This design was run with modified .lib files in place of the original ASAP7 PDK's. Gate delays, capacitances and power were changed (see the excerpt below), so these are not the results of the original ASAP7. The PDK's .lef, .gds and wire RC files are unchanged.

==> src/rtl/msrh_disp_fifo.sv <==
// Group-granular dispatch FIFO between rename and the schedulers/ROB allocation.
// MSRH_DISP_FIFO_BYPASS_EN enables an empty-FIFO same-cycle passthrough of the input group.
module msrh_disp_fifo #(
    parameter int unsigned DEPTH     = 4,
    parameter int unsigned DISP_SIZE = 2,
    parameter int unsigned VADDR_W   = 39,
    parameter int unsigned CMT_BLK_W = 4,
    parameter int unsigned DISP_W    = 64
) (
    input  logic                                 i_clk,
    input  logic                                 i_reset_n,

    input  logic                                 i_valid,
    output logic                                 o_ready,
    input  logic [VADDR_W-1:0]                   i_pc_addr,
    input  logic                                 i_is_br_included,
    input  logic [CMT_BLK_W-1:0]                 i_cmt_id,
    input  logic [DISP_SIZE-1:0][DISP_W-1:0]     i_inst,

    input  logic                                 i_flush,

    output logic                                 o_valid,
    input  logic                                 i_ready,
    output logic [VADDR_W-1:0]                   o_pc_addr,
    output logic                                 o_is_br_included,
    output logic [CMT_BLK_W-1:0]                 o_cmt_id,
    output logic [DISP_SIZE-1:0][DISP_W-1:0]     o_inst,

    output logic [$clog2(DEPTH):0]               o_count,
    output logic                                 o_full,
    output logic                                 o_empty
);

    localparam int unsigned PTR_W = $clog2(DEPTH) + 1;
    localparam int unsigned IDX_W = PTR_W - 1;
    localparam logic [PTR_W-1:0] DEPTH_CNT = PTR_W'(DEPTH);

    typedef struct packed {
        logic [VADDR_W-1:0]               pc_addr;
        logic                             is_br_included;
        logic [CMT_BLK_W-1:0]             cmt_id;
        logic [DISP_SIZE-1:0][DISP_W-1:0] inst;
    } entry_t;

    entry_t            mem_q [DEPTH];
    entry_t            in_entry;
    entry_t            head_entry;
    logic [PTR_W-1:0]  rd_ptr_q, rd_ptr_d;
    logic [PTR_W-1:0]  wr_ptr_q, wr_ptr_d;
    logic [PTR_W-1:0]  count;
    logic              full, empty;
    logic              push, pop, bypass;

    assign in_entry = '{pc_addr:        i_pc_addr,
                        is_br_included: i_is_br_included,
                        cmt_id:         i_cmt_id,
                        inst:           i_inst};

    // Pointers wrap modulo 2*DEPTH, so the difference is the occupancy directly.
    assign count = wr_ptr_q - rd_ptr_q;
    assign full  = (count == DEPTH_CNT);
    assign empty = (count == '0);

`ifdef MSRH_DISP_FIFO_BYPASS_EN
    assign bypass     = empty & i_valid & i_ready & ~i_flush;
    assign head_entry = bypass ? in_entry : mem_q[rd_ptr_q[IDX_W-1:0]];
`else
    assign bypass     = 1'b0;
    assign head_entry = mem_q[rd_ptr_q[IDX_W-1:0]];
`endif

    // Ready comes from registered state only; a pop cannot free a slot for the same cycle.
    assign push = i_valid & ~full & ~i_flush & ~bypass;
    assign pop  = ~empty & ~i_flush & i_ready;

    always_comb begin
        rd_ptr_d = rd_ptr_q;
        wr_ptr_d = wr_ptr_q;
        if (i_flush) begin
            rd_ptr_d = '0;
            wr_ptr_d = '0;
        end else begin
            if (push) wr_ptr_d = wr_ptr_q + 1'b1;
            if (pop)  rd_ptr_d = rd_ptr_q + 1'b1;
        end
    end

    always_ff @(posedge i_clk or negedge i_reset_n) begin
        if (!i_reset_n) begin
            rd_ptr_q <= '0;
            wr_ptr_q <= '0;
        end else begin
            rd_ptr_q <= rd_ptr_d;
            wr_ptr_q <= wr_ptr_d;
        end
    end

    always_ff @(posedge i_clk) begin
        if (push) mem_q[wr_ptr_q[IDX_W-1:0]] <= in_entry;
    end

    assign o_ready          = ~full;
    assign o_valid          = (~empty & ~i_flush) | bypass;
    assign o_pc_addr        = head_entry.pc_addr;
    assign o_is_br_included = head_entry.is_br_included;
    assign o_cmt_id         = head_entry.cmt_id;
    assign o_inst           = head_entry.inst;
    assign o_count          = count;
    assign o_full           = full;
    assign o_empty          = empty;

endmodule

==> config.mk <==
export PLATFORM = asap7
export DESIGN_NAME = msrh_disp_fifo
export DESIGN_NICKNAME = d
export VERILOG_FILES = /design/src/rtl/msrh_disp_fifo.sv
export SDC_FILE = /design/constraint.sdc
export NUM_CORES = 1
export LEC_CHECK = 0
export ABC_AREA = 1
export BC_NLDM_LIB_FILES = /design/modified/asap7sc7p5t_AO_RVT_FF_nldm_211120.lib /design/modified/asap7sc7p5t_INVBUF_RVT_FF_nldm_220122.lib /design/modified/asap7sc7p5t_OA_RVT_FF_nldm_211120.lib /design/modified/asap7sc7p5t_SIMPLE_RVT_FF_nldm_211120.lib /design/modified/asap7sc7p5t_SEQ_RVT_FF_nldm_220123.lib
export BUFFER_PORTS_ARGS = -buffer_cell BUFx4_ASAP7_75t_R
export CAP_MARGIN = 20
export CORE_MARGIN = 3
export CORE_UTILIZATION = 60
export CORNER = BC
export CTS_CLUSTER_SIZE = 25
export DETAILED_ROUTE_END_ITERATION = 6
export PLACE_DENSITY = 0.93
export REMOVE_ABC_BUFFERS = 1
export SETUP_SLACK_MARGIN = 20.0
export SLEW_MARGIN = 30
export SYNTH_ARGS = -nofsm -noshare
export SYNTH_HDL_FRONTEND = slang
export SYNTH_SLANG_ARGS = --single-unit
export TNS_END_PERCENT = 1
==> constraint.sdc <==
# times in ps, capacitances in fF
create_clock -name i_clk -period 545 [get_ports i_clk]
set_clock_uncertainty 15 [all_clocks]
set_input_delay 27.25 -clock i_clk [delete_from_list [all_inputs] [get_ports i_clk]]
set_output_delay 27.25 -clock i_clk [all_outputs]
set_load 1 [all_outputs]
==> asap7_excerpts/config.mk <==
# Some lines of asap7/config.mk
# The design's config.mk overrides what is set with ?=.
export DONT_USE_CELLS          = *x1p*_ASAP7* *xp*_ASAP7*
export DONT_USE_CELLS          += SDF* ICG*
export IO_PLACER_H             ?= M4
export IO_PLACER_V             ?= M5
export PLACE_DENSITY ?= 0.60
export MIN_ROUTING_LAYER       ?= M2
export MIN_CLK_ROUTING_LAYER   ?= M4
export MAX_ROUTING_LAYER       ?= M7
==> asap7_excerpts/tech.lef <==
# Some lines of asap7/lef/asap7_tech_1x_201209.lef
LAYER M1
  TYPE ROUTING ;
  DIRECTION VERTICAL ;
  PITCH 0.036 ;
  WIDTH 0.018 ;
END M1
LAYER M2
  TYPE ROUTING ;
  DIRECTION HORIZONTAL ;
  WIDTH 0.018 ;
  PITCH 0.045 0.036 ;
END M2
LAYER M3
  TYPE ROUTING ;
  DIRECTION VERTICAL ;
  PITCH 0.036 ;
  WIDTH 0.018 ;
END M3
LAYER M4
  TYPE ROUTING ;
  DIRECTION HORIZONTAL ;
  PITCH 0.048 ;
  WIDTH 0.024 ;
END M4
LAYER M5
  TYPE ROUTING ;
  DIRECTION VERTICAL ;
  PITCH 0.048 ;
  WIDTH 0.024 ;
END M5
LAYER M6
  TYPE ROUTING ;
  DIRECTION HORIZONTAL ;
  PITCH 0.064 ;
  WIDTH 0.032 ;
END M6
LAYER M7
  TYPE ROUTING ;
  DIRECTION VERTICAL ;
  PITCH 0.064 ;
  WIDTH 0.032 ;
  TYPE ROUTING ;
  DIRECTION VERTICAL ;
END M7
# Some lines of asap7/lef/asap7sc7p5t_28_R_1x_220121a.lef
SITE asap7sc7p5t
  CLASS CORE ;
  SIZE 0.054 BY 0.270 ;
END asap7sc7p5t
==> asap7_excerpts/setRC.tcl <==
# Some lines of asap7/setRC.tcl
# kohm/um and fF/um, for estimates until the routed wires are extracted.
set_layer_rc -layer M2 -resistance 4.62311E-02 -capacitance 1.84542E-01
set_layer_rc -layer M3 -resistance 3.63251E-02 -capacitance 1.53955E-01
set_layer_rc -layer M4 -resistance 2.03083E-02 -capacitance 1.89434E-01
set_layer_rc -layer M5 -resistance 1.93005E-02 -capacitance 1.71593E-01
set_layer_rc -layer M6 -resistance 1.18619E-02 -capacitance 1.76146E-01
set_layer_rc -layer M7 -resistance 1.25311E-02 -capacitance 1.47030E-01
set_wire_rc -signal -resistance 3.23151E-02 -capacitance 1.73323E-01
set_wire_rc -clock -resistance 5.13971E-02 -capacitance 1.44549E-01
==> asap7_excerpts/modified/cells.lib <==
/* Modified .lib (not the original ASAP7 values) */
/* Excerpt of the modified library that the flow read. It holds, for a selection of cell families,
   the type with the most total area after synthesis (run 1). It also covers part of the worst setup
   path after layout (run 1). Some of that path's arcs have their delay table, with only the index
   points near the path's slews and loads. Where several tables fit an arc's edges, the slowest sets
   its delay; tables that set no delay on this path are left out. Further tables are examples, with
   their first few index points only. All files have the units and conditions of the first.
   Everything else is left out. */
/* /design/modified/asap7sc7p5t_AO_RVT_FF_nldm_211120.lib (modified) */
library (asap7sc7p5t_AO_RVT_FF_nldm_211120) {
  delay_model : table_lookup;
  capacitive_load_unit (1,ff);
  leakage_power_unit : "1pW";
  time_unit : "1ps";
  voltage_unit : "1V";
  nom_voltage : 0.77;
  lu_table_template (delay_template_7x7_x1) {
    variable_1 : input_net_transition;
    variable_2 : total_output_net_capacitance;
  }
  power_lut_template (power_template_7x7_x1) {
    variable_1 : input_transition_time;
    variable_2 : total_output_net_capacitance;
  }
  cell (AO21x1_ASAP7_75t_R) {
    area : 0.08748;
    leakage_power () {
      value : 113.181;
    }
    pin (Y) {
      direction : output;
      function : "(A1 * A2) + (B)";
      max_capacitance : 46.08;
      timing () {
        related_pin : "B";
        timing_sense : positive_unate;
        timing_type : combinational;
        when : "(!A1 * A2)";
        cell_fall (delay_template_7x7_x1) {
          index_1 ("10, 20");
          index_2 ("1.44, 2.88");
          values ( \
            "21.9425, 26.4799", \
            "24.4748, 29.0396" \
          );
        }
      }
      internal_power () {
        related_pin : "B";
        when : "(!A1 * !A2)";
        rise_power (power_template_7x7_x1) {
          index_1 ("5, 10, 20");
          index_2 ("0.72, 1.44, 2.88");
          values ( \
            "0.0859485, 0.0899919, 0.0934984", \
            "0.0818216, 0.0851488, 0.0887782", \
            "0.0794052, 0.0824212, 0.0862541" \
          );
        }
      }
    }
    pin (A1) {
      direction : input;
      capacitance : 0.77501;
      rise_capacitance : 0.77501;
      fall_capacitance : 0.764496;
    }
    pin (A2) {
      direction : input;
      capacitance : 0.792716;
      rise_capacitance : 0.792716;
      fall_capacitance : 0.792501;
    }
    pin (B) {
      direction : input;
      capacitance : 0.793079;
      rise_capacitance : 0.783523;
      fall_capacitance : 0.793079;
    }
  }
}
/* /design/modified/asap7sc7p5t_INVBUF_RVT_FF_nldm_220122.lib (modified) */
library (asap7sc7p5t_INVBUF_RVT_FF_nldm_211120) {
  lu_table_template (delay_template_7x7_x1) {
    variable_1 : input_net_transition;
    variable_2 : total_output_net_capacitance;
  }
  cell (BUFx2_ASAP7_75t_R) {
    area : 0.0729;
    leakage_power () {
      value : 153.952;
    }
    pin (Y) {
      direction : output;
      function : "A";
      max_capacitance : 92.16;
    }
    pin (A) {
      direction : input;
      capacitance : 0.727073;
      rise_capacitance : 0.727073;
      fall_capacitance : 0.72665;
    }
  }
  cell (BUFx4_ASAP7_75t_R) {
    area : 0.10206;
    pin (Y) {
      direction : output;
      function : "A";
      max_capacitance : 184.32;
      timing () {
        related_pin : "A";
        timing_sense : positive_unate;
        timing_type : combinational;
        cell_rise (delay_template_7x7_x1) {
          index_1 ("10, 20, 40");
          index_2 ("2.88, 5.76");
          values ( \
            "15.0095, 17.1126", \
            "17.4092, 19.446", \
            "21.397, 23.4665" \
          );
        }
      }
    }
    pin (A) {
      direction : input;
      capacitance : 0.733277;
      rise_capacitance : 0.733277;
      fall_capacitance : 0.732676;
    }
  }
  cell (INVx1_ASAP7_75t_R) {
    area : 0.04374;
    leakage_power () {
      value : 48.9243;
    }
    pin (Y) {
      direction : output;
      function : "!A";
      max_capacitance : 46.08;
    }
    pin (A) {
      direction : input;
      capacitance : 0.724739;
      rise_capacitance : 0.724699;
      fall_capacitance : 0.724739;
    }
  }
  cell (INVx4_ASAP7_75t_R) {
    area : 0.08748;
    pin (Y) {
      direction : output;
      function : "!A";
      max_capacitance : 184.32;
      timing () {
        related_pin : "A";
        timing_sense : negative_unate;
        timing_type : combinational;
        cell_fall (delay_template_7x7_x1) {
          index_1 ("20, 40");
          index_2 ("2.88, 5.76");
          values ( \
            "9.26913, 12.9277", \
            "11.5979, 16.5403" \
          );
        }
      }
    }
    pin (A) {
      direction : input;
      capacitance : 2.7489;
      rise_capacitance : 2.7489;
      fall_capacitance : 2.74499;
    }
  }
}
/* /design/modified/asap7sc7p5t_OA_RVT_FF_nldm_211120.lib (modified) */
library (asap7sc7p5t_OA_RVT_FF_nldm_211120) {
  lu_table_template (delay_template_7x7_x1) {
    variable_1 : input_net_transition;
    variable_2 : total_output_net_capacitance;
  }
  cell (OAI21x1_ASAP7_75t_R) {
    area : 0.11664;
    leakage_power () {
      value : 131.867;
    }
    pin (Y) {
      direction : output;
      function : "(!A1 * !A2) + (!B)";
      max_capacitance : 46.08;
      timing () {
        related_pin : "A1";
        timing_sense : negative_unate;
        timing_type : combinational;
        cell_rise (delay_template_7x7_x1) {
          index_1 ("5, 10, 20");
          index_2 ("0.72, 1.44, 2.88");
          values ( \
            "7.70034, 9.63544, 13.3795", \
            "9.22082, 11.1256, 14.881", \
            "11.7583, 14.1142, 18.1371" \
          );
        }
      }
    }
    pin (A1) {
      direction : input;
      capacitance : 1.54901;
      rise_capacitance : 1.54901;
      fall_capacitance : 1.53115;
    }
    pin (A2) {
      direction : input;
      capacitance : 1.34865;
      rise_capacitance : 1.34701;
      fall_capacitance : 1.34865;
    }
    pin (B) {
      direction : input;
      capacitance : 1.72361;
      rise_capacitance : 1.72284;
      fall_capacitance : 1.72361;
    }
  }
}
/* /design/modified/asap7sc7p5t_SIMPLE_RVT_FF_nldm_211120.lib (modified) */
library (asap7sc7p5t_SIMPLE_RVT_FF_nldm_250407) {
  lu_table_template (delay_template_7x7) {
    variable_1 : input_net_transition;
    variable_2 : total_output_net_capacitance;
  }
  power_lut_template (power_template_7x7) {
    variable_1 : input_transition_time;
    variable_2 : total_output_net_capacitance;
  }
  cell (FAx1_ASAP7_75t_R) {
    area : 0.20412;
    cell_leakage_power : 196.331;
    leakage_power () {
      value : 196.331;
    }
    pin (CON) {
      direction : output;
      function : "(!A * !B) + (!A * !CI) + (!B * !CI)";
      max_capacitance : 46.08;
      timing () {
        related_pin : "A";
        timing_sense : negative_unate;
        timing_type : combinational;
        cell_rise (delay_template_7x7) {
          index_1 ("5, 10, 20");
          index_2 ("0.72, 1.44, 2.88");
          values ( \
            "14.0461, 17.826, 25.3027", \
            "15.4004, 19.193, 26.6919", \
            "17.8778, 21.6702, 29.188" \
          );
        }
      }
    }
    pin (SN) {
      direction : output;
      function : "(A * B * !CI) + (A * !B * CI) + (!A * B * CI) + (!A * !B * !CI)";
      max_capacitance : 46.08;
    }
    pin (A) {
      direction : input;
      capacitance : 2.04328;
      rise_capacitance : 2.04328;
      fall_capacitance : 2.0414;
    }
    pin (B) {
      direction : input;
      capacitance : 2.24198;
      rise_capacitance : 2.23871;
      fall_capacitance : 2.24198;
    }
    pin (CI) {
      direction : input;
      capacitance : 1.65129;
      rise_capacitance : 1.64904;
      fall_capacitance : 1.65129;
    }
  }
  cell (NAND2x1_ASAP7_75t_R) {
    area : 0.08748;
    cell_leakage_power : 89.0878;
    leakage_power () {
      value : 89.0878;
    }
    pin (Y) {
      direction : output;
      function : "(!A) + (!B)";
      max_capacitance : 46.08;
      timing () {
        related_pin : "B";
        timing_sense : negative_unate;
        timing_type : combinational;
        cell_rise (delay_template_7x7) {
          index_1 ("10, 20, 40");
          index_2 ("0.72, 1.44, 2.88");
          values ( \
            "7.33564, 9.32141, 13.0568", \
            "9.44343, 12.0696, 16.2289", \
            "12.5299, 15.9706, 21.431" \
          );
        }
      }
    }
    pin (A) {
      direction : input;
      capacitance : 1.24083;
      rise_capacitance : 1.24083;
      fall_capacitance : 1.20211;
    }
    pin (B) {
      direction : input;
      capacitance : 1.24263;
      rise_capacitance : 1.24078;
      fall_capacitance : 1.24263;
    }
  }
  cell (NOR2x1_ASAP7_75t_R) {
    area : 0.08748;
    cell_leakage_power : 88.9934;
    leakage_power () {
      value : 88.9934;
    }
    pin (Y) {
      direction : output;
      function : "(!A * !B)";
      max_capacitance : 46.08;
      timing () {
        related_pin : "A";
        timing_sense : negative_unate;
        timing_type : combinational;
        cell_rise (delay_template_7x7) {
          index_1 ("5, 10, 20");
          index_2 ("0.72, 1.44");
          values ( \
            "5.56019, 7.10824", \
            "6.55892, 8.15638", \
            "7.8456, 9.75021" \
          );
        }
      }
      internal_power () {
        related_pin : "B";
        rise_power (power_template_7x7) {
          index_1 ("5, 10, 20");
          index_2 ("0.72, 1.44, 2.88");
          values ( \
            "0.60026, 0.614132, 0.625289", \
            "0.584837, 0.596341, 0.611502", \
            "0.582112, 0.587949, 0.597617" \
          );
        }
      }
    }
    pin (A) {
      direction : input;
      capacitance : 1.03497;
      rise_capacitance : 1.00011;
      fall_capacitance : 1.03497;
    }
    pin (B) {
      direction : input;
      capacitance : 1.04898;
      rise_capacitance : 1.04898;
      fall_capacitance : 1.04712;
    }
  }
  cell (OR3x1_ASAP7_75t_R) {
    area : 0.08748;
    cell_leakage_power : 104.842;
    leakage_power () {
      value : 104.842;
    }
    pin (Y) {
      direction : output;
      function : "(A) + (B) + (C)";
      max_capacitance : 46.08;
      timing () {
        related_pin : "A";
        timing_sense : positive_unate;
        timing_type : combinational;
        cell_rise (delay_template_7x7) {
          index_1 ("5, 10, 20");
          index_2 ("0.72, 1.44, 2.88");
          values ( \
            "10.9841, 13.2727, 17.5624", \
            "12.5314, 14.8229, 19.1209", \
            "14.645, 16.9695, 21.3263" \
          );
        }
      }
    }
    pin (A) {
      direction : input;
      capacitance : 0.634084;
      rise_capacitance : 0.634084;
      fall_capacitance : 0.632893;
    }
    pin (B) {
      direction : input;
      capacitance : 0.594791;
      rise_capacitance : 0.583416;
      fall_capacitance : 0.594791;
    }
    pin (C) {
      direction : input;
      capacitance : 0.62688;
      rise_capacitance : 0.614168;
      fall_capacitance : 0.62688;
    }
  }
  cell (TIEHIx1_ASAP7_75t_R) {
    area : 0.04374;
    cell_leakage_power : 0.977276;
    leakage_power () {
      value : 0.977276;
    }
    pin (H) {
      direction : output;
      function : "1";
    }
  }
  cell (XOR2x2_ASAP7_75t_R) {
    area : 0.16038;
    cell_leakage_power : 230.271;
    leakage_power () {
      value : 230.271;
    }
    pin (Y) {
      direction : output;
      function : "(A * !B) + (!A * B)";
      max_capacitance : 92.16;
      timing () {
        related_pin : "A";
        timing_sense : non_unate;
        timing_type : combinational;
        cell_rise (delay_template_7x7) {
          index_1 ("5, 10, 20");
          index_2 ("1.44, 2.88, 5.76");
          values ( \
            "27.6957, 30.7953, 36.0718", \
            "29.4549, 32.5595, 37.8349", \
            "32.5145, 35.6217, 40.9005" \
          );
        }
      }
    }
    pin (A) {
      direction : input;
      capacitance : 1.17507;
      rise_capacitance : 1.08409;
      fall_capacitance : 1.17507;
    }
    pin (B) {
      direction : input;
      capacitance : 1.27645;
      rise_capacitance : 1.27645;
      fall_capacitance : 1.26874;
    }
  }
}
/* /design/modified/asap7sc7p5t_SEQ_RVT_FF_nldm_220123.lib (modified) */
library (asap7sc7p5t_SEQ_RVT_FF_nldm_220123) {
  lu_table_template (delay_template_7x7) {
    variable_1 : input_net_transition;
    variable_2 : total_output_net_capacitance;
  }
  power_lut_template (passive_power_template_7x1) {
    variable_1 : input_transition_time;
  }
  cell (DFFASRHQNx1_ASAP7_75t_R) {
    area : 0.37908;
    pin (QN) {
      direction : output;
      function : "IQN";
      max_capacitance : 46.08;
      timing () {
        related_pin : "CLK";
        timing_sense : non_unate;
        timing_type : rising_edge;
        cell_rise (delay_template_7x7) {
          index_1 ("10, 20");
          index_2 ("2.88, 5.76");
          values ( \
            "41.1367, 49.4581", \
            "43.4653, 51.7893" \
          );
        }
      }
    }
    pin (CLK) {
      direction : input;
      capacitance : 0.513215;
      rise_capacitance : 0.513215;
      fall_capacitance : 0.513017;
    }
    pin (D) {
      direction : input;
      capacitance : 0.635898;
      rise_capacitance : 0.635898;
      fall_capacitance : 0.632921;
    }
    pin (RESETN) {
      direction : input;
      capacitance : 0.818967;
      rise_capacitance : 0.818967;
      fall_capacitance : 0.816309;
    }
    pin (SETN) {
      direction : input;
      capacitance : 1.18775;
      rise_capacitance : 1.18535;
      fall_capacitance : 1.18775;
    }
    ff (IQN,IQNN) {
      clear : "!SETN";
      clocked_on : "CLK";
      next_state : "!D";
      preset : "!RESETN";
    }
  }
  cell (DFFHQNx1_ASAP7_75t_R) {
    area : 0.2916;
    leakage_power () {
      value : 207.963;
    }
    pin (QN) {
      direction : output;
      function : "IQN";
      max_capacitance : 46.08;
    }
    pin (CLK) {
      direction : input;
      capacitance : 0.53245;
      rise_capacitance : 0.527798;
      fall_capacitance : 0.53245;
      internal_power () {
        when : "(!D * !QN)";
        fall_power (passive_power_template_7x1) {
          index_1 ("5, 10, 20");
          values ( \
            "0.503657, 0.499592, 0.495973" \
          );
        }
      }
    }
    pin (D) {
      direction : input;
      capacitance : 0.633777;
      rise_capacitance : 0.633777;
      fall_capacitance : 0.631641;
    }
    ff (IQN,IQNN) {
      clocked_on : "CLK";
      next_state : "!D";
    }
  }
}
The following results are with the modified .lib, not the original.
### Word level (Yosys, flattened, before mapping)

Memories as Yosys holds them, arrays and structs flattened.
Index checks and enable logic that the tools add are counted.

| word-level totals | value |
|---|---|
| bits in writable memories | 688 |
| input bits | 177 |
| word-level logic and storage cells | 23 |
| output and inout bits | 179 |
| flip-flop bits (word level) | 6 |
| memories kept | 1 |

| cells by class | value |
|---|---|
| reduce and logical (&&, ||, !) cells | 3 |
| bitwise gates (word level) | 7 |
| multiplexer cells | 6 |
| eq/ne operators | 1 |
| add/subtract/negate cells | 3 |

Memories:

| memory | words | width | read ports | clocked after Yosys merged registers in | write ports | RTL line | text |
|---|---|---|---|---|---|---|---|
| mem_q | 4 | 172 | 1 | 0 | 1 | 45 | `entry_t mem_q [DEPTH];` |

Operators with widths:

| cell | number |
|---|---|
| $mux W3 | 4 |
| $add A3 B1 Y3 const B | 2 |
| $and A1 B1 Y1 | 4 |
| $reduce_bool A2 Y1 | 2 |
| $eq A3 B3 Y1 const B | 1 |
| $logic_not A3 Y1 | 1 |
| $not A1 Y1 | 3 |
| $sub A3 B3 Y3 | 1 |
| $mux W1 | 2 |

### Longest topological paths before layout

Gate-level depths: netlist (run 1).

| logic depth | value |
|---|---|
| depth after elaboration | 7 |
| gate-level depth with buffers | 16 |
| gate-level depth less buffers | 11 |

### Least setup slack after synthesis (run 1)

No wires, ideal clock.

| path | value |
|---|---|
| path type | reg-to-reg |
| start | reg rd_ptr_q[0] |
| end | mem mem_q[3][100] (netlist name) |
| path buffers | 5 |
| period minus slack after synthesis | 315.5 ps |
| slack | 229.5 ps |
| cell stages (with the launch flop) | 17 |
| data arrival time | 287.6 ps |
| data required time | 517.1 ps |
| setup time | 12.9 ps |
| cell sequence | DFFASRHQNx1 > BUFx3 > INVx1 > BUFx2 > BUFx2 > NAND2x1 > FAx1 > INVx1 > NOR2x1 > NOR2x2 > NOR2x2 > NOR3x2 > NAND2x2 > BUFx10 > BUFx12f > NOR2x1 > NOR2x1 |

| between the ends | value |
|---|---|
| cells in the longest elaborated chain, start to end | 7 |

Ends and longest elaborated chain:

| element | RTL line | text |
|---|---|---|
| start: declaration | 48 | `logic [PTR_W-1:0] rd_ptr_q, rd_ptr_d;` |
| start signal: assignment | 93 | `rd_ptr_q <= rd_ptr_d;` |
| $sub A3 B3 Y3 | 60 | `assign count = wr_ptr_q - rd_ptr_q;` |
| $eq A3 B3 Y1 | 61 | `assign full = (count == DEPTH_CNT);` |
| named net o_full | 30 | `output logic o_full,` |
| $not A1 Y1 | 73 | `assign push = i_valid & ~full & ~i_flush & ~bypass;` |
| $and A1 B1 Y1 (2 in series) | 73 |  |
| $mux W1 | 99 | `if (push) mem_q[wr_ptr_q[IDX_W-1:0]] <= in_entry;` |
| $mux W1 (not written as such) | 99 |  |
| end: declaration | 45 |  |

The timed path passes the listed nets, and every way through them passes these cells.

### Use of the excerpt's cells after synthesis (run 1)

Cells by type:

| library cell | number | area (µm²) |
|---|---|---|
| DFFHQNx1 | 688 | 200.621 |
| NOR2x1 | 1563 | 136.731 |
| AO21x1 | 688 | 60.186 |
| NAND2x1 | 528 | 46.189 |
| INVx1 | 702 | 30.705 |
| OAI21x1 | 177 | 20.645 |
| BUFx2 | 239 | 17.423 |
| DFFASRHQNx1 | 6 | 2.274 |
| XOR2x2 | 2 | 0.321 |
| FAx1 | 1 | 0.204 |
| OR3x1 | 1 | 0.087 |
| TIEHIx1 | 1 | 0.044 |
| other types (13) | 64 | 10.308 |
| all cells | 4660 | 525.740 |

### Slew, load and delay along the final worst setup path (run 1)

Extracted parasitics: loads include the wires, and delays are computed at the effective capacitance, not at the whole load.

| start of the path | value |
|---|---|
| path type | reg-to-output |
| launch clock arrival | 59.2 ps |

Arcs:

| library cell | timing arc | edges | input wire delay (ps) | slew at the input (ps) | fanout | output load (fF) | cell delay (ps) | arrival at the output (ps) |
|---|---|---|---|---|---|---|---|---|
| DFFASRHQNx1 | CLK to QN | rise to rise | 0.0 | 12.8 | 2 | 4.86 | 47.1 | 106.3 |
| INVx4 | A to Y | rise to fall | 0.8 | 35.1 | 2 | 2.54 | 10.4 | 117.5 |
| BUFx3 | A to Y | fall to fall | 0.2 | 13.3 | 42 | 45.80 | 19.6 | 137.3 |
| BUFx6f | A to Y | fall to fall | 6.8 | 74.8 | 53 | 56.17 | 24.6 | 168.7 |
| BUFx24 | A to Y | fall to fall | 12.0 | 60.1 | 78 | 80.11 | 26.6 | 207.3 |
| BUFx3 | A to Y | fall to fall | 30.5 | 100.1 | 65 | 64.84 | 36.5 | 274.3 |
| AO21x1 | A1 to Y | fall to fall | 46.2 | 162.2 | 1 | 1.38 | 48.3 | 368.8 |
| AO21x1 | B to Y | fall to fall | 0.3 | 17.5 | 1 | 1.47 | 23.9 | 392.9 |
| NAND2x1 | B to Y | fall to rise | 0.2 | 15.0 | 1 | 0.88 | 8.9 | 402.0 |
| BUFx4 | A to Y | rise to rise | 0.1 | 11.4 | 1 | 1.74 | 14.5 | 416.5 |

| at the end point | value |
|---|---|
| data arrival time | 416.8 ps |
| data required time | 502.8 ps |
| slack | 85.9 ps |

The following results are with the modified .lib, not the original.
==> summary.txt, run 1 <==
Yosys
  • Synth Warn #: 1
  • Top cell type's share of synthesized area: between 30% and 40%
  • Largest area contributor in the netlist: DFFHQNx1
  • Flops & latches, synth: 694
  • Mean area per synthesized cell: 0.113 um^2
  • Post-synthesis sequential area ratio: roughly 39%
  • Synth cell types: 25
  • Synthesized area: 526 um^2
  • Most area-consuming cells after synthesis: DFFHQNx1 (38%), NOR2x1 (26%), AO21x1 (11%)
  • Most common cell in the netlist: NOR2x1
  • Synth cell count leaders: NOR2x1 (1563), INVx1 (702), AO21x1 (688), DFFHQNx1 (688), NAND2x1 (528)
  • Synth Flop Type: DFFHQNx1
  • Cells after Synth: 4660
  • Fraction of registers with async set/reset: 0.865%

Power
  • Static leakage: 0.625 uW
  • Power, Total: 10500 uW
  • Worst VDD drop: 5.60 mV
  • PwrDens: 16300 nW/um^2

Floorplanning
  • DIE HEIGHT: 35.6 um
  • Placeable Area: 861 um^2
  • I/O Pins: 356
  • Die Width: 35.6 um
  • Die area: 1270 um^2
  • Initial Util: 61.0%
  • # rows: 108

Place
  • Post-DP HPWL: between 7000 and 8000 um
  • PortBufs: 355
  • Placer congestion estimate: 0.562
  • Placed Cells incl. Taps: 5079
  • Area after DPL: 553 um^2
  • Pre-CTS setup slack: 163 ps

Global routing
  • Total gr overflow: 0
  • Vias in the first global route: roughly 42k
  • Global-route wire length before repair: around 23000 um
  • Largest net degree at the start of global routing: 131
  • GR Util All Layers: 13.8%

STA
  • Worst-margin pin slew: 385 ps
  • Final worst-path setup slack: 85.9 ps
  • Final setup viols: 0
  • Final period util: a little over four fifths
  • Final slew viol count: 38
  • Worst rel slew slack: -20.4%
  • Hold Fails Final Rpt: 0
  • RSZ-0062 raised after global routing: false
  • Hold slack: 1.95 ps
  • Highest Clock Rate: 2180 MHz
  • Final worst path period need: 459 ps

Layout
  • Final Instance Area: 644 um^2
  • Post-synthesis to final-layout area growth: 22.5%
  • Number of fillers in the final layout: 2906
  • Nets: 6075
  • Diode count: 0
  • Non-Filler Instances: slightly above 6k
  • Share of layout cells above drive strength 1: 26.1%

Critical path
  • Flop2flop setup slack: 128 ps
  • Crit Path Class: flip-flop to primary output
  • R2R Path Start: wr_ptr_q[1]
  • CP endpoint kind: primary output
  • Worst EP arrival: 417 ps
  • Crit path to: o_inst[60]
  • CP Launch Type: flip-flop
  • CP Launch Point: rd_ptr_q[0]
  • R2r worst-path depth: 11
  • R2R Path End: mem_q[1][142]
  • Worst EP required: 503 ps
  • CP Max Fanout: 78

Route
  • DRT iter0 DRCs: 698
  • Mean number of vias per cell: 7.06
  • WL final: 15200 um
  • DR WL/cell: 2.47 um
  • DRC Markers: 0
  • Final ANT Viol Nets: 0
  • 1st-pass router iterations: 6
  • Via count: between 40k and 50k

Status
  • Failing checks: max-slew violations
  • Outcome: finished, violations left

Run
  • Max-cap violations: 0

CTS
  • Worst skew pair latency: 59 ps
  • Root Buffer: BUFx8
  • Worst-case clock buffer depth: 3
  • CTS Buf Count: 34
  • Reg clk slew, reported paths: 13 ps
  • TritonCTS clock tree: done
  • H-Tree Depth: 2
  • Post-CTS sizing: 0
  • Clk sink count: between 600 and 700

Min path
  • Hold Crit Class: primary input to flip-flop
## kinds of logic (layout without fill, tap and decap cells)
| group | count (synthesis) | count (layout) | synth area share, % |
|---|---|---|---|
| other cells | 1 | 6 | 0.00832 |
| fa+ha+maj | 1 | 1 | 0.0388 |
| flops | 694 | 694 | 38.6 |
| compound gates | 865 | 865 | 15.4 |
| buf+inv | 986 | 2227 | 10.5 |
| simple gates | 2109 | 2109 | 35.4 |
| xor+xnor | 4 | 4 | 0.125 |
## layout make-up
cell class / instances / area (um^2) / area share (%)
sequential: 694 / 203 / 31.5
clock buffer: 39 / 11.5 / 1.78
timing repair buffer: 1478 / 122 / 19.0
clock inverter: 6 / 0.714 / 0.111
tie: 6 / 0.262 / 0.0407
multi-input combinational: 2979 / 268 / 41.6
inverter: 704 / 30.9 / 4.80
tap: 271 / 7.90 / 1.23
## registers in the layout (all words and copies together) (netlist names)
name      flops
mem_q       688
rd_ptr_q      3
wr_ptr_q      3
## layer usage
metal | GRT usage (%) | wire [um] | vias to the layer above
M7 | 0 | 2 | -
M6 | 0 | 1 | 2
M5 | 3.77 | 684 | 6
M4 | 3.97 | 2260 | 515
M3 | 30.9 | 7940 | 4064
M2 | 27.7 | 4350 | 22700
M1 | - | - | 16300
## cells in the final DEF (no fill, tap or decap), types with 4 or more instances in the layout
cell	Yosys	layout
NOR2x1	1563	1563
BUFx2	239	1048
INVx1	702	701
AO21x1	688	688
DFFHQNx1	688	688
NAND2x1	528	528
BUFx4	0	355
OAI21x1	177	177
BUFx3	7	48
BUFx16f	0	32
BUFx6f	18	22
BUFx8	0	7
DFFASRHQNx1	6	6
TIEHIx1	1	6
NOR2x2	5	5
BUFx24	0	5
NOR3x2	4	4
NAND2x2	4	4
INVx4	0	4
## critical path: stages, from the launching register on
cell	delay [ps]
DFFASRHQNx1	47
INVx4	10
BUFx3	20
BUFx6f	25
BUFx24	27
BUFx3	37
AO21x1	48
AO21x1	24
NAND2x1	9
BUFx4	14
## worst min path at each step
| stage | startpoint | endpoint | slack, ps | cells after the start |
|---|---|---|---|---|
| 2_1_floorplan | i_reset_n | rd_ptr_q[0] | -2 | 0 |
| 5_1_grt | i_ready | rd_ptr_q[0] | 0.9 | 6 |
| 4_1_cts | i_inst[87] | mem_q[0][87] | -31 | 3 |
| 3_5_place_dp | i_reset_n | rd_ptr_q[1] | 15 | 1 |
| 3_3_place_gp | i_reset_n | rd_ptr_q[1] | 15 | 1 |
| 6_report | i_ready | rd_ptr_q[0] | 2 | 6 |
## where the power goes
part	switching [uW]	internal [uW]	total [uW]
combinational	3200	2750	5950
sequential	657	2530	3190
clock	707	649	1360
total	4570	5930	10500
## per-stage QoR
step	utilization, %	setup TNS [ps]
finish	74.8	0
CTS	74.4	0
global route	74.8	0
global placement	64.3	0
detailed placement	64.3	0
floorplan	-	-3772600
## repair_timing
action / 4_1_cts / 5_1_grt
hold buffers: 1027 / 21
endpoints found under the setup margin: 0 / 0
hold endpoints to repair: 700 / 21
setup buffers: 0 / 0
Power figures use the tool's default switching activity.
==> run 2, diff against run 1 <==
--- a/config.mk
+++ b/config.mk
@@ -5,7 +5,7 @@
 export SDC_FILE = /design/constraint.sdc
 export NUM_CORES = 1
 export LEC_CHECK = 0
-export ABC_AREA = 1
+export ABC_AREA = 0
 export BC_NLDM_LIB_FILES = /design/modified/asap7sc7p5t_AO_RVT_FF_nldm_211120.lib /design/modified/asap7sc7p5t_INVBUF_RVT_FF_nldm_220122.lib /design/modified/asap7sc7p5t_OA_RVT_FF_nldm_211120.lib /design/modified/asap7sc7p5t_SIMPLE_RVT_FF_nldm_211120.lib /design/modified/asap7sc7p5t_SEQ_RVT_FF_nldm_220123.lib
 export BUFFER_PORTS_ARGS = -buffer_cell BUFx4_ASAP7_75t_R
 export CAP_MARGIN = 20
==> constraint.sdc (replaced) <==
# times in ps, capacitances in fF
create_clock -name i_clk -period 450 [get_ports i_clk]
set_clock_uncertainty 15 [all_clocks]
set_input_delay 22.5 -clock i_clk [delete_from_list [all_inputs] [get_ports i_clk]]
set_output_delay 22.5 -clock i_clk [all_outputs]
set_load 1 [all_outputs]
The following results are with the modified .lib, not the original.
==> run 2 against run 1 <==
  * Synthesized cell count shrank 25%
  * Clock power is 21% higher
  * Sequential share of layout area up 2.0 points
  * Hold slack better by 0.94 ps
  * Via count is 8.2% lower
  * The run ends with negative setup slack unresolved
  * Power up 21%
  * Non-clock buffer count is 35 lower
  * Combinational power rose by 16%
==> summary.txt, run 2 <==
Min path
  • Hold Crit Class: primary input to flip-flop

Critical path
  • Crit Path Class: flip-flop to primary output
  • CP max-delay cell: DFFASRHQNx1
  • Buffer and inverter count on the worst path: 4
  • CP endpoint kind: primary output
  • CP top delay family: buffers and inverters
  • Worst EP required: 413 ps
  • CP Launch Type: flip-flop
  • Worst EP arrival: 423 ps
  • CP Cell Sequence: BUFx6f, BUFx24, BUFx6f, NAND2x1, OA211x2, AO21x1, BUFx4
  • Flop2flop setup slack: 8 ps
  • Most used cell, CP: BUFx6f
  • CP Max Fanout: 86
  • CP max stage delay: 50 ps

STA
  • Final slew viol count: 0
  • RSZ-0062 raised after global routing: true
  • Hold slack: 2.88 ps
  • Highest Clock Rate: 2170 MHz
  • Final worst-path setup slack: -10.3 ps
  • Worst-margin pin slew: 280 ps
  • Worst rel slew slack: 12.5%
  • Final worst path period need: 460 ps
  • Final period util: 102%
  • Final setup viols: 6
  • Hold Fails Final Rpt: 0

CTS
  • Reg clk slew, reported paths: around 15 ps
  • Worst skew pair latency: 57 ps
  • Clk sink count: 694
  • Worst-case clock buffer depth: 3
  • Root Buffer: BUFx8
  • TritonCTS clock tree: done
  • CTS Buf Count: 34
  • H-Tree Depth: 2

Layout
  • Nets: 4832
  • Most common cell after layout, fill and taps aside: BUFx2
  • Most frequent cells in the layout: BUFx2 (974), NAND2x1 (863), OAI22x1 (688), DFFHQNx1 (688), BUFx4 (355)
  • Non-Filler Instances: 4924
  • Final core utilization: 74.8%
  • Post-synthesis to final-layout area growth: 23.1%
  • Share of layout cells above drive strength 1: 39.8%
  • Max reg flops: 688
  • Diode count: 0

Yosys
  • Top cell type's share of synthesized area: 40.8%
  • Cells after Synth: between 3k and 4k
  • Synth Flop Type: DFFHQNx1
  • Synth Warn #: 1
  • Most area-consuming cells after synthesis: DFFHQNx1 (41%), OAI22x1 (20%), NAND2x1 (15%)
  • Mean area per synthesized cell: 0.140 um^2
  • Post-synthesis sequential area ratio: 41.3%
  • Synthesized area: 492 um^2
  • Synth cell count leaders: NAND2x1 (863), DFFHQNx1 (688), OAI22x1 (688)
  • Most common cell in the netlist: NAND2x1
  • Flops & latches, synth: approximately 700
  • Fraction of registers with async set/reset: 0.865%
  • Largest area contributor in the netlist: DFFHQNx1
  • Synth cell types: 31

Power
  • Power, Total: between 10000 and 15000 uW
  • Static leakage: approximately 0.58 uW
  • Worst VDD drop: 8.16 mV
  • PwrDens: 21000 nW/um^2

Floorplanning
  • # rows: 105
  • Die Width: 34.6 um
  • Die area: 1200 um^2
  • Placeable Area: 810 um^2
  • DIE HEIGHT: between 30 and 40 um
  • Initial Util: 60.7%
  • I/O Pins: 356

Status
  • Outcome: finished, violations left
  • Failing checks: negative setup slack

Global routing
  • Global-route wire length before repair: slightly above 20000 um
  • Vias in the first global route: 35.9k
  • GR Util All Layers: between 10% and 20%
  • Largest net degree at the start of global routing: ~120
  • Total gr overflow: 0

Run
  • Max-cap violations: 0

Route
  • Via count: approximately 40k
  • WL final: between 10000 and 15000 um
  • Final ANT Viol Nets: 0
  • 1st-pass router iterations: 5
  • Mean number of vias per cell: 8.14
  • DRC Markers: 0
  • DRT iter0 DRCs: 859
  • DR WL/cell: 2.92 um

Place
  • Placed Cells incl. Taps: 3904
  • PortBufs: 355
  • Placer congestion estimate: 0.573
  • Post-DP HPWL: 7590 um
[run 2: cell types whose count changed in the layout (fill, tap and decap cells not counted), moves of 12 or more]
cell,delta
AO21x1,-512
BUFx3,+12
OAI22x1,+688
OR2x2,+173
NOR2x1,-1560
INVx1,-518
BUFx2,-74
BUFx6f,+27
OA211x2,+176
NAND2x1,+335
[run 2: area by class of cell]
class	count	area [um^2]
Timing Repair Buffer	1443	122
Clock inverter	3	0.525
Inverter	185	8.21
Clock buffer	40	11.6
Sequential cell	694	203
Fill cell	2762	204
Tie cell	6	0.262
Multi-Input combinational cell	2290	252
Tap cell	263	7.67
[run 2: worst paths after layout]
path / end / startpoint / cells past startpoint
worst max-delay path: o_inst[126] / rd_ptr_q[1] / 7
worst min-delay path: mem_q[1][1] / i_inst[1] / 6
worst max register to register: wr_ptr_q[1] / rd_ptr_q[0] / 8
worst min register to register: mem_q[2][127] / mem_q[2][127] / 1
max in group asynchronous: rd_ptr_q[1] / i_reset_n / 8
min in group asynchronous: rd_ptr_q[0] / i_reset_n / 8
[run 2: where the power goes]
group | internal (uW) | switching, uW
Combinational | 3060 | 3830
Sequential | 3030 | 1170
Clock | 793 | 848
[run 2: logic make-up (layout without fill, tap and decap cells)]
group                      after synthesis  count (layout)  share of synthesized area (%)
AOI/OAI and AO/OA                     1217            1217                           32.0
and+or+nand+nor                       1066            1067                           19.0
DFF                                    694             694                           41.3
buffers and inverters                  533            1671                           7.53
xor gates and xnor gates                 5               5                          0.166
adders and majority gates                1               1                         0.0415
other                                    1               6                        0.00889
[run 2: what timing repair did]
item,4_1_cts,5_1_grt
gates resized for setup,0,0
hold buffers,791,183
setup buffers,0,0
endpoints found under the hold margin,698,184
endpoints found under the setup margin,0,5
[run 2: tightest hold or removal path, stage by stage]
cell and delay [ps]:
BUFx2 9, BUFx2 10, BUFx4 13, BUFx2 13
NAND2x1 11, OAI22x1 7
[run 2: stage by stage]
step / instance area (um^2) / worst slack (ps) / TNS [ps]
after floorplan: 463 / -4846 / -2563090
after global placement: 521 / 81.0 / 0
after detailed placement: 521 / 89.4 / 0
after CTS: 591 / 29.4 / 0
after global routing: 606 / -15.8 / -114
final: 606 / -10.3 / -25.1
[run 2: per-layer routing]
layer  vias up  global-route usage [%]  routed length, um
M1       14400                       -                  -
M2       21600                    27.7               4190
M3        3662                    28.6               7490
M4         426                    3.84               2100
M5           2                    3.38                580
M6           0                       0                  0
M7           -                       0                  0
